`src/rtl/fir_coeff_loader_pkg.sv`:
```
// Shared constants for the FIR coefficient loader: command fields, opcodes,
// status layout and the sequencer state encoding.
package fir_coeff_loader_pkg;

    localparam int unsigned CMD_TOG_BIT  = 31;
    localparam int unsigned CMD_OP_LSB   = 28;
    localparam int unsigned CMD_OP_W     = 3;
    localparam int unsigned CMD_ADDR_LSB = 18;
    localparam int unsigned CMD_ADDR_W   = 10;
    localparam int unsigned CMD_COEF_LSB = 0;
    localparam int unsigned CMD_COEF_W   = 18;

    localparam int unsigned ST_BUSY_BIT  = 31;
    localparam int unsigned ST_PEND_BIT  = 30;
    localparam int unsigned ST_OVF_BIT   = 29;
    localparam int unsigned ST_ILL_BIT   = 28;
    localparam int unsigned ST_CNT_W     = 16;

    typedef logic [CMD_OP_W-1:0] opcode_t;

    localparam opcode_t OP_NOP        = 3'b000;
    localparam opcode_t OP_WRITE      = 3'b001;
    localparam opcode_t OP_COMMIT     = 3'b010;
    localparam opcode_t OP_CLEAR      = 3'b011;
    localparam opcode_t OP_CLR_STATUS = 3'b100;

    typedef enum logic [1:0] {
        StIdle,
        StWrite,
        StClear,
        StWaitSync
    } state_e;

endpackage

```
`src/rtl/fir_coeff_loader_if.sv`:
```
// Command, tap-RAM write port and status signals of the coefficient loader.
interface fir_coeff_loader_if #(
    parameter int unsigned TAP_AW = 7,
    parameter int unsigned COEF_W = 18
);
    logic [31:0]       sw_cmd;
    logic              sync_in;
    logic              wr_valid;
    logic              wr_ready;
    logic [TAP_AW:0]   wr_addr;
    logic [COEF_W-1:0] wr_data;
    logic              active_bank;
    logic [31:0]       status;

    modport master (
        input  sw_cmd, sync_in, wr_ready,
        output wr_valid, wr_addr, wr_data, active_bank, status
    );

    modport slave (
        output sw_cmd, sync_in, wr_ready,
        input  wr_valid, wr_addr, wr_data, active_bank, status
    );
endinterface

```
`src/rtl/fir_cmd_toggle_detect.sv`:
```
// Stages the software command word and flags a new command whenever its
// toggle bit differs from the previously staged value.
module fir_cmd_toggle_detect
    import fir_coeff_loader_pkg::*;
#(
    parameter int unsigned TAP_AW = 7,
    parameter int unsigned COEF_W = 18
) (
    input  logic              clk_i,
    input  logic              rst_ni,
    input  logic [31:0]       sw_cmd_i,
    output logic              cmd_stb_o,
    output opcode_t           cmd_op_o,
    output logic [TAP_AW-1:0] cmd_addr_o,
    output logic [COEF_W-1:0] cmd_coef_o
);

    logic [31:0] cmd_q;
    logic        prev_tog_q;
    logic        cmd_vld_q;
    logic        primed_q;

    // cmd_vld_q marks cmd_q as holding a real sample; primed_q then lets the
    // toggle history catch up once before any command can be detected.
    always_ff @(posedge clk_i or negedge rst_ni) begin
        if (!rst_ni) begin
            cmd_q      <= '0;
            prev_tog_q <= 1'b0;
            cmd_vld_q  <= 1'b0;
            primed_q   <= 1'b0;
        end else begin
            cmd_q      <= sw_cmd_i;
            prev_tog_q <= cmd_q[CMD_TOG_BIT];
            cmd_vld_q  <= 1'b1;
            primed_q   <= cmd_vld_q;
        end
    end

    assign cmd_stb_o  = primed_q & (cmd_q[CMD_TOG_BIT] ^ prev_tog_q);
    assign cmd_op_o   = cmd_q[CMD_OP_LSB +: CMD_OP_W];
    assign cmd_addr_o = cmd_q[CMD_ADDR_LSB +: TAP_AW];
    assign cmd_coef_o = cmd_q[CMD_COEF_LSB +: COEF_W];

    logic unused_cmd_bits;
    assign unused_cmd_bits = ^cmd_q;

endmodule

```
`src/rtl/fir_coeff_loader.sv`:
```
// Loads FIR taps into the shadow bank of a double-buffered tap RAM and swaps
// banks only on a frame sync; reports progress through a status word.
module fir_coeff_loader
    import fir_coeff_loader_pkg::*;
#(
    parameter int unsigned TAP_AW = 7,
    parameter int unsigned COEF_W = 18
) (
    input logic                user_clk,
    input logic                user_rst_n,
    fir_coeff_loader_if.master bus
);

    logic              cmd_stb;
    opcode_t           cmd_op;
    logic [TAP_AW-1:0] cmd_addr;
    logic [COEF_W-1:0] cmd_coef;

    fir_cmd_toggle_detect #(
        .TAP_AW (TAP_AW),
        .COEF_W (COEF_W)
    ) u_detect (
        .clk_i      (user_clk),
        .rst_ni     (user_rst_n),
        .sw_cmd_i   (bus.sw_cmd),
        .cmd_stb_o  (cmd_stb),
        .cmd_op_o   (cmd_op),
        .cmd_addr_o (cmd_addr),
        .cmd_coef_o (cmd_coef)
    );

    state_e            state_q, state_d;
    logic              wr_valid_q, wr_valid_d;
    logic [TAP_AW:0]   wr_addr_q, wr_addr_d;
    logic [COEF_W-1:0] wr_data_q, wr_data_d;
    logic              bank_q, bank_d;
    logic [15:0]       count_q, count_d;
    logic              ovf_q, ovf_d;
    logic              ill_q, ill_d;
    logic              accept;

    assign accept = wr_valid_q & bus.wr_ready;

    always_comb begin
        state_d    = state_q;
        wr_valid_d = wr_valid_q;
        wr_addr_d  = wr_addr_q;
        wr_data_d  = wr_data_q;
        bank_d     = bank_q;
        count_d    = count_q;
        ovf_d      = ovf_q;
        ill_d      = ill_q;

        unique case (state_q)
            StIdle: begin
                if (cmd_stb) begin
                    case (cmd_op)
                        OP_NOP: count_d = count_q + 16'd1;
                        OP_WRITE: begin
                            state_d    = StWrite;
                            wr_valid_d = 1'b1;
                            wr_addr_d  = {~bank_q, cmd_addr};
                            wr_data_d  = cmd_coef;
                        end
                        OP_COMMIT: state_d = StWaitSync;
                        OP_CLEAR: begin
                            state_d    = StClear;
                            wr_valid_d = 1'b1;
                            wr_addr_d  = {~bank_q, {TAP_AW{1'b0}}};
                            wr_data_d  = '0;
                        end
                        OP_CLR_STATUS: begin
                            ovf_d   = 1'b0;
                            ill_d   = 1'b0;
                            count_d = '0;
                        end
                        default: ill_d = 1'b1;
                    endcase
                end
            end
            StWrite: begin
                if (accept) begin
                    wr_valid_d = 1'b0;
                    count_d    = count_q + 16'd1;
                    state_d    = StIdle;
                end
            end
            StClear: begin
                if (accept) begin
                    if (&wr_addr_q[TAP_AW-1:0]) begin
                        wr_valid_d = 1'b0;
                        count_d    = count_q + 16'd1;
                        state_d    = StIdle;
                    end else begin
                        wr_addr_d = {wr_addr_q[TAP_AW], wr_addr_q[TAP_AW-1:0] + 1'b1};
                    end
                end
            end
            StWaitSync: begin
                if (bus.sync_in) begin
                    bank_d    = ~bank_q;
                    // Keep the write-address bank bit pointing at the new shadow bank.
                    wr_addr_d = {bank_q, wr_addr_q[TAP_AW-1:0]};
                    count_d   = count_q + 16'd1;
                    state_d   = StIdle;
                end
            end
            default: state_d = StIdle;
        endcase

        if (cmd_stb && (state_q != StIdle)) begin
            ovf_d = 1'b1;
        end
    end

    always_ff @(posedge user_clk or negedge user_rst_n) begin
        if (!user_rst_n) begin
            state_q    <= StIdle;
            wr_valid_q <= 1'b0;
            wr_addr_q  <= '0;
            wr_data_q  <= '0;
            bank_q     <= 1'b0;
            count_q    <= '0;
            ovf_q      <= 1'b0;
            ill_q      <= 1'b0;
        end else begin
            state_q    <= state_d;
            wr_valid_q <= wr_valid_d;
            wr_addr_q  <= wr_addr_d;
            wr_data_q  <= wr_data_d;
            bank_q     <= bank_d;
            count_q    <= count_d;
            ovf_q      <= ovf_d;
            ill_q      <= ill_d;
        end
    end

    always_comb begin
        bus.status                 = '0;
        bus.status[ST_BUSY_BIT]    = (state_q != StIdle);
        bus.status[ST_PEND_BIT]    = (state_q == StWaitSync);
        bus.status[ST_OVF_BIT]     = ovf_q;
        bus.status[ST_ILL_BIT]     = ill_q;
        bus.status[ST_CNT_W-1:0]   = count_q;
    end

    assign bus.wr_valid    = wr_valid_q;
    assign bus.wr_addr     = wr_addr_q;
    assign bus.wr_data     = wr_data_q;
    assign bus.active_bank = bank_q;

endmodule

```
`src/flat_wrapper.sv`:
```
// flat-port wrapper written by rule: the top's interface ports become plain ports
module fir_coeff_loader_flat import fir_coeff_loader_pkg::*;
#(
    parameter int unsigned TAP_AW = 7,
    parameter int unsigned COEF_W = 18
)
  (user_clk, user_rst_n, bus_sw_cmd, bus_sync_in, bus_wr_ready, bus_wr_valid, bus_wr_addr, bus_wr_data, bus_active_bank, bus_status);
  fir_coeff_loader_if #(.TAP_AW(TAP_AW), .COEF_W(COEF_W)) bus_i ();
  input logic user_clk;
  input logic user_rst_n;
  input wire logic [$bits(bus_i.sw_cmd)-1:0] bus_sw_cmd;
  input wire logic [$bits(bus_i.sync_in)-1:0] bus_sync_in;
  input wire logic [$bits(bus_i.wr_ready)-1:0] bus_wr_ready;
  output wire logic [$bits(bus_i.wr_valid)-1:0] bus_wr_valid;
  output wire logic [$bits(bus_i.wr_addr)-1:0] bus_wr_addr;
  output wire logic [$bits(bus_i.wr_data)-1:0] bus_wr_data;
  output wire logic [$bits(bus_i.active_bank)-1:0] bus_active_bank;
  output wire logic [$bits(bus_i.status)-1:0] bus_status;
  assign bus_i.sw_cmd = bus_sw_cmd;
  assign bus_i.sync_in = bus_sync_in;
  assign bus_i.wr_ready = bus_wr_ready;
  assign bus_wr_valid = bus_i.wr_valid;
  assign bus_wr_addr = bus_i.wr_addr;
  assign bus_wr_data = bus_i.wr_data;
  assign bus_active_bank = bus_i.active_bank;
  assign bus_status = bus_i.status;
  fir_coeff_loader #(.TAP_AW(TAP_AW), .COEF_W(COEF_W)) u_core (.user_clk(user_clk), .user_rst_n(user_rst_n), .bus(bus_i));
endmodule
```
`config.mk`:
```
export PLATFORM = ihp-sg13g2
export DESIGN_NAME = fir_coeff_loader_flat
export DESIGN_NICKNAME = d
export VERILOG_FILES = /design/src/rtl/fir_coeff_loader_pkg.sv /design/src/rtl/fir_coeff_loader_if.sv /design/src/rtl/fir_cmd_toggle_detect.sv /design/src/rtl/fir_coeff_loader.sv /design/src/flat_wrapper.sv
export SDC_FILE = /design/constraint.sdc
export NUM_CORES = 1
export LEC_CHECK = 0
export ABC_AREA = 1
export BUFFER_PORTS_ARGS = -buffer_cell sg13g2_buf_2
export CAP_MARGIN = 20
export CORE_MARGIN = 20
export CORE_UTILIZATION = 53
export CTS_CLUSTER_DIAMETER = 30
export DETAILED_ROUTE_END_ITERATION = 12
export PLACE_DENSITY_LB_ADDON = 0.25
export RECOVER_POWER = 100
export SYNTH_ARGS = -nofsm -noshare
export SYNTH_HDL_FRONTEND = slang
export SYNTH_HIERARCHICAL = 1
export SYNTH_SLANG_ARGS = --single-unit
```
`constraint.sdc`:
```
create_clock -name user_clk -period 1.6 [get_ports user_clk]
set_input_delay 0.16 -clock user_clk [delete_from_list [all_inputs] [get_ports user_clk]]
set_output_delay 0.16 -clock user_clk [all_outputs]
set_load 0.02 [all_outputs]
```
# Word level (Yosys, flattened, before mapping)

Index checks and enable logic that the tools add are counted.

Output and inout bits: 60
Word-level logic and storage cells: 94
Bits of input ports: 36
Register bits after elaboration: 83

Muxes and demuxes: 32
Bitwise gates (word level): 7
Equal/unequal tests: 17
Reductions and logical operators: 23
Add/sub/neg operators: 2

Operators with widths:

| cell                                                                     | number |
|---|---|
| 16-bit two-way mux                                                       | 5 |
| 16-bit one-hot mux with 4 select lines                                   | 1 |
| 18-bit one-hot mux with 2 select lines                                   | 1 |
| 16-bit one-hot mux with 2 select lines                                   | 1 |
| 8-bit two-way mux                                                        | 3 |
| 8-bit one-hot mux with 3 select lines                                    | 1 |
| 6-bit AND reduction                                                      | 4 |
| 16-bit by 1-bit adder with 16-bit output (second input constant)         | 1 |
| 8-bit one-hot mux with 2 select lines                                    | 1 |
| 2-bit nonzero test                                                       | 7 |
| 2-bit two-way mux                                                        | 5 |
| 1-bit two-way mux                                                        | 9 |
| 3-bit AND reduction                                                      | 3 |
| 2-bit by 1-bit inequality test with 1-bit output (second input constant) | 4 |
| 2-bit one-hot mux with 4 select lines                                    | 1 |
| 7-bit by 1-bit adder with 7-bit output (second input constant)           | 1 |
| 7-bit two-way mux                                                        | 1 |
| 7-bit AND reduction                                                      | 1 |
| 3-bit by 2-bit equality test with 1-bit output (second input constant)   | 2 |
| 2-bit inequality test (second input constant)                            | 3 |
| 3-bit inequality test (second input constant)                            | 2 |
| 2-bit one-hot mux with 3 select lines                                    | 1 |
| 5-bit AND reduction                                                      | 1 |
| 2-bit equality test (second input constant)                              | 2 |
| other kinds (16)                                                         | 20 |

# Depth between registers and ports, before layout

Gate-level depths: netlist (run 1).

Depth in word-level cells: 5
Gate-level depth with buffers: 11
Gate-level depth less buffers: 11

# Hierarchy

Netlist (run 1), hierarchy kept.

Modules (own cells, without submodules):

| module                | area each (sq um) | sequential area each (sq um) | cells an instance | times used |
|---|---|---|---|---|
| fir_coeff_loader      | 4,403.5           | 2,351.5                      | 295               | 1 |
| fir_cmd_toggle_detect | 1,818.0           | 1,567.6                      | 65                | 1 |

# Worst setup path before layout (run 1)

No wires, ideal clock.

Path kind: register to register
Start point: register u_core.count_q[2]
End point: register u_core.count_q[15]
Period minus slack after synthesis: 1.388 ns
Buffers on the path: 0
Setup slack: 0.212 ns
Data arrival time: 1.269 ns
Setup time: 0.119 ns
Cell stages (with the launch flop): 12
Required time: 1.481 ns
Cells stage by stage: dfrbpq_1 > nand3_1 > nor2_2 > nand3_1 > nor2_2 > nand2_2 > inv_4 > nand2b_2 > nor3_2 > nand3_1 > nand2b_2 > nor2b_2

Longest elaborated chain between the ends: 4
Elaborated cells on any way between the ends: 8
Those cells by class: add/sub (1); mux (7)

RTL lines:

| item                                                                         | RTL line                                       | text |
|---|---|---|
| start: declaration                                                           | fir_coeff_loader.sv:37                         | `logic [15:0] count_q, count_d;` |
| start signal: assignment                                                     | fir_coeff_loader.sv:132                        | `count_q <= count_d;` |
| 16-bit by 1-bit adder with 16-bit output (*)                                 | -                                              |  |
| 16-bit one-hot mux with 2 select lines or 16-bit two-way mux (tied branches) | fir_coeff_loader.sv:57, fir_coeff_loader.sv:90 |  |
| 16-bit two-way mux, on equally long branches                                 | fir_coeff_loader.sv:56, fir_coeff_loader.sv:89 |  |
| 16-bit one-hot mux with 4 select lines (*)                                   | fir_coeff_loader.sv:54                         | `unique case (state_q)` |

Mark *: on every way between the ends. The rest lies on a longest branch, timed or not. The select of a mux whose other input is x is not followed.
A chain may end at the register's enable or synchronous reset.

# Worst setup path in the final report (run 1)

Start point: register u_core.wr_addr_q[0] (netlist: u_core/bus.wr_addr[0])
End point: register u_core.count_q[14]

Longest elaborated chain between the ends: 3

RTL lines:

| item                                                       | RTL line                | text |
|---|---|---|
| start: declaration                                         | fir_coeff_loader.sv:34  | `logic [TAP_AW:0] wr_addr_q, wr_addr_d;` |
| start signal: assignment                                   | fir_coeff_loader.sv:129 | `wr_addr_q <= wr_addr_d;` |
| 7-bit AND reduction                                        | fir_coeff_loader.sv:90  | `if (&wr_addr_q[TAP_AW-1:0]) begin` |
| 2-bit by 1-bit inequality test with 1-bit output (no line) | -                       |  |
| 6-bit AND reduction (no line)                              | -                       |  |

No other way between the ends.

==> results of run 1 <==
cell type report:
type	instances	area, µm²	area share, %
sequential	80	3920	50.8
multi-input combinational	184	1670	21.7
timing repair buffer	146	1380	17.9
clock buffer	17	392	5.08
inverter	46	258	3.34
tie	13	94.3	1.22
cells by family after synthesis:
kind of cell              after synthesis  share of synthesized area, %
AOI/OAI and AO/OA                      56                          8.25
xor gates and xnor gates                5                          1.17
buffers and inverters                  94                          9.80
DFF                                    80                          63.0
muxes                                   1                         0.292
other                                   2                         0.233
and+or+nand+nor                       122                          17.3
through the flow:
stage,hold slack [ps],TNS [ps],worst slack (ps),instance area [µm²]
3_3_place_gp,184,0,206,6940
6_report,45.6,0,119,7710
4_1_cts,36.5,0,122,7800
3_5_place_dp,186,0,135,6940
5_1_grt,38.1,-251,-39.9,7710
2_1_floorplan,184,0,212,6300
registers in the layout, summed over array words and instances (netlist names):
register,cells
u_core/u_detect/cmd_q,29
u_core/bus.wr_data,18
u_core/count_q,16
u_core/bus.wr_addr,8
u_core/state_q,2
u_core/bus.active_bank,1
u_core/bus.wr_valid,1
u_core/ill_q,1
u_core/ovf_q,1
u_core/u_detect/cmd_vld_q,1
u_core/u_detect/prev_tog_q,1
u_core/u_detect/primed_q,1
synth_stat cells:
master	instances	area, µm²
inv_2	1	7.26
and2_1	2	18.1
o21ai_1	41	372
nand2b_1	4	36.3
nand3_1	34	308
mux2_1	1	18.1
nor2b_1	1	9.07
a21o_1	1	12.7
buf_2	2	18.1
tielo	1	7.26
a21oi_1	13	118
nand2_2	4	43.5
buf_1	46	334
nor3_2	3	49.0
and3_1	1	12.7
nand2_1	31	225
nand4_1	3	32.7
dfrbpq_1	80	3920
nor3_1	6	54.4
nor4_2	1	21.8
nand2b_2	2	29.0
a22oi_1	1	10.8
tiehi	1	7.26
inv_1	44	240
inv_4	1	10.9
xnor2_1	5	72.6
nor2_1	26	189
nor2b_2	1	12.7
nor2_2	3	32.7
path summary, 6_finish.rpt:
kind | to | slack (ps) | depth (start not counted)
min in group asynchronous | u_core/u_detect/cmd_q[11] | 110 | 1
min | u_core/bus.active_bank | 50 | 3
max in group asynchronous | u_core/u_detect/cmd_q[0] | 950 | 3
max reg2reg | u_core/count_q[14] | 120 | 10
max | u_core/count_q[14] | 120 | 10
min reg2reg | u_core/u_detect/primed_q | 190 | 0
layer usage:
metal   up-vias  wire, µm
Metal1     1431         -
Metal2     1093      6200
Metal3       30      4890
Metal4        0       119
Metal5        -         0
worst max-delay path, stage by stage, from the launching register on:
cell and delay (ps):
dfrbpq_1 220, nand2_2 80, nor3_1 150, nand4_1 190, nand2_1 100, nand4_1 90
buf_1 130, nor3_2 120, buf_1 120, nand2_1 70, a21oi_1 80
timing repair:
action | 4_1_cts | 5_1_grt
endpoints found under the setup margin | 0 | 11
resized for setup | 0 | 0
hold buffers | 29 | 0
endpoints found under the hold margin | 29 | 0
setup buffers | 0 | 1
power breakdown:
part           internal (mW)  switching [mW]  total (mW)
registers               3.27           0.185        3.46
clock network          0.753           0.491        1.24
logic                  0.436           0.786        1.22
total                   4.46            1.46        5.92
==> flow_summary.rst, run 1 <==
.. list-table::
   :header-rows: 1

   * - Metric
     - Value
   * - Antenna violations before repair
     - 0
   * - First-pass GRT wire length
     - 17.5 mm
   * - Number of sinks driven by the clock tree
     - 80
   * - Count of unique library cells instantiated by Yosys
     - 29
   * - Post-route clock period utilization
     - 92.5%
   * - Post-synthesis cell count
     - 360
   * - Aggregate global routing overflow
     - 0
   * - Clock insertion delay at the later pin of the skew report
     - 330 ps
   * - Number of standard cells in the layout, taps in and fillers out
     - 486
   * - Pre-Repair DR Iteration Count
     - 4
   * - Effective utilization at floorplan
     - 56.4%
   * - Area delta synth->final
     - 23.9%
   * - Routing layer with the top usage in global route
     - Metal2
   * - Floorplan Core Area
     - 11000 µm²
   * - Post-DRT Antenna Nets
     - 0
   * - Worst slew margin
     - 90.0%
   * - Setup CP Type
     - flip-flop to flip-flop
   * - Worst Setup Start Kind
     - flip-flop
   * - DR vias
     - 2554
   * - Total instance count after detailed placement
     - 439
   * - Total length of routed wires
     - 11.2 mm
   * - Clock buffer count from CTS
     - 17
   * - Share of final-layout standard cells stronger than drive strength 1
     - 12.8%
   * - # Taps
     - 0
   * - Number of global-route vias before repair
     - 2703
   * - Minimum period implied by the final worst setup slack
     - 1480 ps
   * - Fraction of the core area covered by cells at the end of the flow
     - 70.0%
   * - Number of port buffers
     - 80
   * - Routed wirelength normalized by instance count
     - 23.0 µm
   * - Data arrival time at the worst-slack endpoint
     - 1690 ps
   * - Least-Margin Pin Slew
     - 251 ps
   * - Number of nets in the final layout
     - 524
   * - Post-DP HPWL
     - 8.39 mm
   * - Pins over their fanout limit
     - 1
   * - Overall die width
     - 148 µm
   * - Count of pins on the block boundary
     - 96
   * - Origin of the worst setup path
     - u_core/bus.wr_addr[0]
   * - Most frequent cells in the layout
     - buf_1 (87), dfrbpq_1 (80), inv_1 (44)
   * - Critical path capture point type
     - flip-flop
   * - Origin of the worst min-delay path
     - bus_sync_in
   * - Data required, critical path
     - 1810 ps
   * - Number of setup violations in the final report
     - 0
   * - Mean post-synth cell area
     - 17.3 µm²
   * - CTS tree
     - done
   * - Die area
     - 22000 µm²
   * - Violated checks
     - fanout limit
   * - CTS H-tree depth
     - 4
   * - Filler Cell Count
     - 517
   * - Result of the run
     - finished with violations
   * - Worst IR drop on VDD
     - 0.00728 V
   * - DRC Markers
     - 0
   * - Last weighted congestion value of the routability-driven placer
     - 0.548
   * - Count of routing violations after the opening detailed-route iteration
     - 82
   * - Maximum number of pins on one net before global-route repair
     - 17
   * - Startpoint of the lowest-slack register-to-register path
     - u_core/bus.wr_addr[0]
   * - Power density over cell area
     - 768 nW/µm²
   * - Maximum net fanout on the critical path
     - 4
   * - Leakage power of the design
     - 257 nW
   * - Fraction of Metal4 tracks used by global routing
     - 0%
   * - Clock tree skew after final layout
     - 3.64 ps
   * - Number of cell rows
     - 27
   * - Number of max-capacitance violations reported
     - 0
   * - Largest buffer count on any clock path
     - 2
   * - Max Clock Freq
     - 0.675 GHz
   * - Final Max Slew Viols
     - 0
   * - Total inserted antenna cells
     - 0
   * - Clock transition at the registers of the reported paths
     - 30 ps
   * - Metal3 track utilization from global routing
     - 11.0%
   * - Number of synthesized register bits
     - 80
   * - Total number of yosys warnings
     - 5
   * - Final hold viol count
     - 0
   * - Height of the die
     - 148 µm
   * - Power after layout
     - 5.92 mW
   * - Fraction of Metal2 tracks used by global routing
     - 18.6%
   * - Master cell of the clock root buffer
     - buf_4
   * - Area of the mapped netlist
     - 6220 µm²
   * - Fraction of the yosys area taken by sequential cells
     - 63.0%
   * - All-Layer GR Usage
     - 7.18%
   * - Tightest Hold Check Type
     - input pin to flip-flop
   * - Most frequent standard cell in the layout excluding fill and tap cells
     - buf_1
   * - DR vias/cell
     - 5.26
Power figures use the tool's default switching activity.
==> inputs of run 2 (changes only) <==
MAX_ROUTING_LAYER = Metal4   (was unset)
SYNTH_HIERARCHICAL = unset   (was 1)
==> run 2 against run 1 <==
  * The run still ends with fanout limit unresolved
  * Combinational power grew 36%
  * Design area increased by 2.7%
  * Global-route usage increased by 3.7 points
  * Power grew 11%
  * Final cell count rose by 3.9%
  * Non-clock buffer count is the same
  * Synthesized cell count decreased by 1.4%
  * Flip-flop and latch count stayed put
  * Clock skew about the same
  * Via count rose by 10%
  * Largest cell class unchanged
  * First-iteration DRC count grew 77%
==> flow_summary.rst, run 2 <==
.. list-table::
   :header-rows: 1

   * - Metric
     - Value
   * - Maximum number of pins on one net before global-route repair
     - 17
   * - Critical path capture point type
     - flip-flop
   * - Max FFs per register
     - 29
   * - Total length of routed wires
     - 12.2 mm
   * - Worst Setup Start Kind
     - flip-flop
   * - Count of pins on the block boundary
     - 96
   * - Least-Margin Pin Slew
     - 317 ps
   * - Antenna violations before repair
     - 0
   * - Sw Ratio
     - 27.0%
   * - Fraction of the yosys area taken by sequential cells
     - 63.0%
   * - Max Clock Freq
     - 0.669 GHz
   * - Largest buffer count on any clock path
     - 2
   * - Power density over cell area
     - 829 nW/µm²
   * - Effective utilization at floorplan
     - 56.5%
   * - Most frequent cells in the layout
     - buf_1 (82), dfrbpq_1 (79), inv_1 (51)
   * - Number of global-route vias before repair
     - 2770
   * - Number of nets in the final layout
     - 543
   * - Master cell of the clock root buffer
     - buf_4
   * - R2R setup slack
     - 100 ps
   * - Final hold viol count
     - 0
   * - Total net switching power
     - 1.77 mW
   * - Leakage power of the design
     - 251 nW
   * - Data arrival time at the worst-slack endpoint
     - 1710 ps
   * - Height of the die
     - 148 µm
   * - Crit path top cell by count
     - nand2_2
   * - Data required, critical path
     - 1820 ps
   * - Pre-Repair DR Iteration Count
     - 4
   * - Area of the mapped netlist
     - 6230 µm²
   * - Tightest Hold Check Type
     - input pin to flip-flop
   * - Minimum period implied by the final worst setup slack
     - 1500 ps
   * - Clock transition at the registers of the reported paths
     - 30 ps
   * - Area share of the largest cell type after synthesis
     - 63.0%
   * - Number of setup violations in the final report
     - 0
   * - Setup CP Type
     - flip-flop to flip-flop
   * - Count of unique library cells instantiated by Yosys
     - 26
   * - Post-DP HPWL
     - 9.04 mm
   * - DRC Markers
     - 0
   * - Post-DRT Antenna Nets
     - 0
   * - Number of max-capacitance violations reported
     - 0
   * - Post-synthesis cell count
     - 355
   * - Number of synthesized register bits
     - 80
   * - Delay of the slowest cell on the worst path
     - 210 ps
   * - Total Negative Setup Slacks
     - 0 ps
   * - Filler Cell Count
     - 501
   * - Die area
     - 22000 µm²
   * - Overall die width
     - 148 µm
   * - Portion of total power attributed to the clock network
     - 18.9%
   * - First-pass GRT wire length
     - 18.9 mm
   * - CTS tree
     - done
   * - Power after layout
     - 6.57 mW
   * - Most frequent standard cell in the layout excluding fill and tap cells
     - buf_1
   * - Worst slew margin
     - 87.4%
   * - Most common cell in the netlist
     - dfrbpq_1
   * - Number of port buffers
     - 80
   * - Result of the run
     - finished with violations
   * - Share of final-layout standard cells stronger than drive strength 1
     - 13.5%
   * - Total number of yosys warnings
     - 1
   * - Cell type contributing the most total cell area after synthesis
     - dfrbpq_1
   * - Maximum net fanout on the critical path
     - 8
   * - Part of the power in combinational logic
     - 25.3%
   * - Final-layout worst hold slack
     - 94.3 ps
   * - # Taps
     - 0
   * - Post-route clock period utilization
     - 93.5%
   * - Number of cell rows
     - 27
   * - Most frequently used flop master after synthesis
     - dfrbpq_1
   * - Mean post-synth cell area
     - 17.5 µm²
   * - DR vias/cell
     - 5.58
   * - Register share of total power
     - 55.8%
   * - Total inserted antenna cells
     - 0
   * - Area delta synth->final
     - 27.2%
   * - Floorplan Core Area
     - 11000 µm²
   * - Largest reg by FF count
     - u_core.u_detect.cmd_q
   * - Last weighted congestion value of the routability-driven placer
     - 0.641
   * - All-Layer GR Usage
     - 10.9%
   * - Series of cell instances along the critical path
     - nand2_2 -> nor2_2 -> nand2_2 -> nor2_2 -> nand2_2 -> o21ai_1 -> and2_2 -> nand2_2 -> nor2b_2 -> buf_8 -> buf_4 -> nand3_1 -> nand2_1 -> nor2_1
   * - Worst IR drop on VDD
     - 0.0127 V
   * - Clock insertion delay at the later pin of the skew report
     - 330 ps
   * - Number of sinks driven by the clock tree
     - 80
   * - DR vias
     - 2816
   * - Clock buffer count from CTS
     - 17
   * - Pins over their fanout limit
     - 1
   * - Internal power
     - 4.79 mW
   * - Violated checks
     - fanout limit
   * - Final Max Slew Viols
     - 0
   * - CTS H-tree depth
     - 4
   * - Cell type of the slowest stage on the worst timing path
     - dfrbpq_1
   * - Count of routing violations after the opening detailed-route iteration
     - 145
   * - Largest cells by area after synthesis
     - dfrbpq_1 (63%), a21oi_1 (6.8%), nand2_1 (4.7%)
   * - Clock tree skew after final layout
     - 3.68 ps
   * - Top cells by count, synth
     - dfrbpq_1 (80), inv_1 (51), a21oi_1 (47), nand2_1 (40), nor2_1 (29)
   * - Routed wirelength normalized by instance count
     - 24.2 µm
   * - Aggregate global routing overflow
     - 0
-- run 2: final cells by class --
cell class                      instances  area, µm²  area share (%)
Sequential cell                        80       3920            49.5
Multi-Input combinational cell        197       1800            22.7
Timing Repair Buffer                  146       1430            18.1
Clock buffer                           17        392            4.95
Inverter                               52        285            3.60
Tie cell                               13       94.3            1.19
-- run 2: worst max-delay path: cells and delay by family, from the launching register on --
family	cells	cell delay (ps)
compound gates	1	140
buf+inv	2	210
flops	1	210
simple gates	11	850
-- run 2: logic make-up after synthesis --
kind of cell           share of synthesized area [%]
flip-flops                                      63.0
AO/OA/AOI/OAI                                   11.7
XOR/XNOR                                        1.87
multiplexers                                   0.583
AND/OR/NAND/NOR                                 14.5
other                                          0.233
buffers and inverters                           8.16
-- run 2: worst paths after layout --
path | from | end | depth (start not counted)
min in group asynchronous | user_rst_n | u_core.u_detect.cmd_q[11] | 1
min | bus_sync_in | u_core.bus.active_bank | 3
max reg2reg | u_core.bus.wr_addr[1] | u_core.count_q[1] | 14
max in group asynchronous | user_rst_n | u_core.bus.wr_addr[1] | 3
min reg2reg | u_core.u_detect.cmd_vld_q | u_core.u_detect.primed_q | 0
max | u_core.bus.wr_addr[1] | u_core.count_q[1] | 14
-- run 2: routing by layer --
metal   wire [µm]  track usage [%]  up-vias  part of all wire [%]
Metal2       7020             21.6     1264                    57
Metal1          -                -     1484                     -
Metal4        405            0.149        0                   3.3
Metal5          0                -        -                     0
Metal3       4790             10.8       68                    39
-- run 2: power groups by stage --
| stage | Clock [mW] | Combinational [mW] | Sequential, mW |
|---|---|---|---|
| detailed placement | 0 | 1.62 | 3.69 |
| finish | 1.24 | 1.66 | 3.66 |
| global placement | 0 | 1.56 | 3.68 |
| global route | 1.34 | 1.84 | 3.72 |
| CTS | 1.27 | 1.67 | 3.67 |
| floorplan | 0 | 0.794 | 3.90 |
-- run 2: stage by stage --
| step | worst slack [ps] | cells | instance area, µm² | util (%) |
|---|---|---|---|---|
| detailed placement | -1.75 | 452 | 7040 | 63.9 |
| floorplan | 218 | 366 | 6310 | - |
| finish | 104 | 505 | 7920 | 71.9 |
| CTS | 34.2 | 498 | 7910 | 71.7 |
| global route | -49.5 | 505 | 7920 | 71.9 |
| global placement | 86.2 | 452 | 7040 | 63.9 |
-- run 2: what timing repair did --
| item | 4_1_cts | 5_1_grt |
|---|---|---|
| pin swaps | 0 | 4 |
| endpoints found under the setup margin | 1 | 16 |
| setup buffers | 0 | 7 |
| hold buffers | 29 | 0 |
| resized for setup | 1 | 8 |
| hold endpoints to repair | 29 | 0 |
==> inputs of run 3 (changes only) <==
ABC_AREA = 0   (was 1)
CORE_UTILIZATION = 35   (was 53)
==> run 3 against run 2 <==
  * The run still ends with fanout limit unresolved
  * Synthesized area up 4.1%
  * Sequential share of layout area fell by 0.69 points
  * Count of clock-buffer cells in the layout stayed put
  * Non-clock buffer count up 8
==> flow_summary.rst, run 3 <==
.. list-table::
   :header-rows: 1

   * - Metric
     - Value
   * - Result of the run
     - finished with violations
   * - Violated checks
     - fanout limit
   * - Data required, critical path
     - 1800 ps
   * - Total number of yosys warnings
     - 1
   * - Pre-Repair DR Iteration Count
     - 4
   * - Most frequently used flop master after synthesis
     - dfrbpq_1
   * - Count of pins on the block boundary
     - 96
   * - Number of port buffers
     - 80
   * - Maximum net fanout on the critical path
     - 8
   * - Pins over their fanout limit
     - 1
   * - DR vias/cell
     - 5.74
   * - Clock insertion delay at the later pin of the skew report
     - 330 ps
   * - Post-route clock period utilization
     - 89.3%
   * - Filler Cell Count
     - 1077
   * - Top cells by count, synth
     - dfrbpq_1 (80), o21ai_1 (51), nand2_1 (46), buf_1 (21)
   * - CTS H-tree depth
     - 4
   * - Post-DP HPWL
     - 9.89 mm
   * - Final Cell Area
     - 8030 µm²
   * - Capturing point of the worst reg2reg path
     - u_core.bus.wr_addr[2]
   * - Cell type of the slowest stage on the worst timing path
     - dfrbpq_1
   * - All-Layer GR Usage
     - 7.95%
   * - # Taps
     - 0
   * - Origin of the worst setup path
     - u_core.state_q[1]
   * - Most frequent cells in the layout
     - buf_1 (96), dfrbpq_1 (80), o21ai_1 (51)
   * - Mean post-synth cell area
     - 18.8 µm²
   * - Post-DRT Antenna Nets
     - 0
   * - Series of cell instances along the critical path
     - nor2_2 -> inv_1 -> nor3_1 -> a21oi_1 -> buf_1 -> buf_1 -> o21ai_1
   * - Largest buffer count on any clock path
     - 2
   * - Least-Margin Pin Slew
     - 345 ps
   * - Die area
     - 31000 µm²
   * - Routed wirelength normalized by instance count
     - 25.6 µm
   * - DRC Markers
     - 0
   * - Worst reg2reg path depth
     - 7
   * - Total area of sequential cells
     - 3920 µm²
   * - Clock transition at the registers of the reported paths
     - 30 ps
   * - Cell type contributing the most total cell area after synthesis
     - dfrbpq_1
   * - Delay of the slowest cell on the worst path
     - 230 ps
   * - Number of sinks driven by the clock tree
     - 80
   * - DR vias
     - 2849
   * - Crit path top cell by count
     - buf_1
   * - Fraction of the yosys area taken by sequential cells
     - 60.5%
   * - Placed Area
     - 7310 µm²
   * - CTS tree
     - done
   * - Max FFs per register
     - 29
   * - Share of final-layout standard cells stronger than drive strength 1
     - 10.7%
   * - Setup CP Type
     - flip-flop to flip-flop
   * - Number of cell rows
     - 35
   * - Multi-input gate area in the final layout
     - 2140 µm²
   * - Cell family with most CP delay
     - buffers and inverters
   * - Total Negative Setup Slacks
     - 0 ps
   * - Final Max Slew Viols
     - 0
   * - Aggregate global routing overflow
     - 0
   * - Area delta synth->final
     - 23.8%
   * - Crit path to
     - u_core.bus.wr_addr[2]
   * - Area share of the largest cell type after synthesis
     - 60.5%
   * - Number of setup violations in the final report
     - 0
   * - Number of nets in the final layout
     - 534
   * - Number of max-capacitance violations reported
     - 0
   * - Number of buffers inserted by post-CTS setup repair
     - 0
   * - Most frequent standard cell in the layout excluding fill and tap cells
     - buf_1
   * - Worst IR drop on VDD
     - 0.00627 V
   * - Height of the die
     - 176 µm
   * - Data arrival time at the worst-slack endpoint
     - 1630 ps
   * - Critical path capture point type
     - flip-flop
   * - Power density over cell area
     - 710 nW/µm²
   * - Count of routing violations after the opening detailed-route iteration
     - 91
   * - Leakage power of the design
     - 669 nW
   * - Startpoint of the lowest-slack register-to-register path
     - u_core.state_q[1]
   * - Total inserted antenna cells
     - 0
   * - Largest reg by FF count
     - u_core.u_detect.cmd_q
   * - Final hold viol count
     - 0
   * - Largest cells by area after synthesis
     - dfrbpq_1 (60%), o21ai_1 (7.1%), nand2_1 (5.1%)
   * - Max Clock Freq
     - 0.700 GHz
   * - Post-synthesis cell count
     - 345
   * - Antenna violations before repair
     - 0
   * - Setup repair after global routing missed its margin
     - false
   * - First-pass GRT wire length
     - 19.9 mm
   * - Master cell of the clock root buffer
     - buf_4
   * - Maximum number of pins on one net before global-route repair
     - 17
   * - Clock tree skew after final layout
     - 4.19 ps
   * - Tightest Hold Check Type
     - input pin to flip-flop
   * - Overall die width
     - 176 µm
   * - Most common cell in the netlist
     - dfrbpq_1
   * - Effective utilization at floorplan
     - 36.1%
   * - R2R setup slack
     - 170 ps
   * - Area of the mapped netlist
     - 6480 µm²
   * - Count of unique library cells instantiated by Yosys
     - 36
   * - Floorplan Core Area
     - 18000 µm²
   * - Worst slew margin
     - 86.2%
   * - Total stage count of the critical path
     - 7
   * - Number of global-route vias before repair
     - 3064
   * - Number of synthesized register bits
     - 80
   * - Last weighted congestion value of the routability-driven placer
     - 0.653
   * - Worst Setup Start Kind
     - flip-flop
   * - Critical path buffers and inverters
     - 3
   * - Total length of routed wires
     - 12.7 mm
   * - Minimum period implied by the final worst setup slack
     - 1430 ps
   * - Clock buffer count from CTS
     - 17
[run 3: cell types whose count changed in the layout (fill, tap and decap cells not counted), moves of 5 or more]
cell | previous run | this run
inv_1 | 51 | 10
a21oi_1 | 47 | 15
o21ai_1 | 21 | 51
buf_1 | 82 | 96
nor2_1 | 28 | 14
a21o_1 | 2 | 10
and2_1 | 0 | 7
nand3_1 | 17 | 10
nand2_1 | 40 | 46
nand3b_1 | 1 | 7
nor4_1 | 0 | 6
and3_1 | 0 | 5
nand2b_1 | 0 | 5
[run 3: cell type report]
class	instances	area share, %
sequential	80	48.8
multi-input combinational	222	26.6
timing repair buffer	154	17.9
clock buffer	17	4.88
tie	13	1.18
inverter	10	0.678
[run 3: report_power, final]
group | internal (mW) | switching (mW)
Clock | 0.753 | 0.502
Combinational | 0.376 | 0.661
Sequential | 3.21 | 0.206
[run 3: layer usage]
layer	wire, µm	vias to the layer above	global-route usage, %
Metal4	65	0	0
Metal3	5870	19	9.23
Metal5	0	-	-
Metal1	-	1555	-
Metal2	6770	1275	14.2
[run 3: worst min-delay path, delay by kind of cell]
family,cells,cell delay [ps]
buffers and inverters,1,70
and+or+nand+nor,1,60
xor gates and xnor gates,1,60
[run 3: worst min-delay path by stage]
stage / from / end / slack (ps) / cells after the start
after global placement: u_core.u_detect.cmd_vld_q / u_core.u_detect.primed_q / 180 / 0
after global routing: bus_sync_in / u_core.bus.active_bank / 50 / 3
after detailed placement: u_core.u_detect.cmd_vld_q / u_core.u_detect.primed_q / 180 / 0
after floorplan: u_core.u_detect.cmd_vld_q / u_core.u_detect.primed_q / 180 / 0
final: bus_sync_in / u_core.bus.active_bank / 70 / 3
after CTS: user_rst_n / u_core.u_detect.cmd_q[28] / 60 / 1
[run 3: logic make-up after synthesis]
group                  synth area share (%)
XOR/XNOR                              0.672
AO/OA/AOI/OAI                          13.2
multiplexers                          0.280
buffers and inverters                  5.71
flip-flops                             60.5
other                                 0.224
AND/OR/NAND/NOR                        19.4
[run 3: through the flow]
step | std cells | power [mW] | utilization, % | setup slack (ps) | hold WS [ps]
after floorplan | 356 | 4.06 | - | 379 | 184
after global placement | 450 | 4.51 | 40.7 | 224 | 184
after detailed placement | 450 | 4.54 | 40.7 | 201 | 184
after CTS | 496 | 5.85 | 45.5 | 187 | 57.5
after global routing | 496 | 5.99 | 44.7 | 50.8 | 53.8
final | 496 | 5.70 | 44.7 | 172 | 67.1
[run 3: repair_timing]
item,CTS,global route
hold buffers,29,0
hold endpoints to repair,29,0
gates resized for setup,0,0
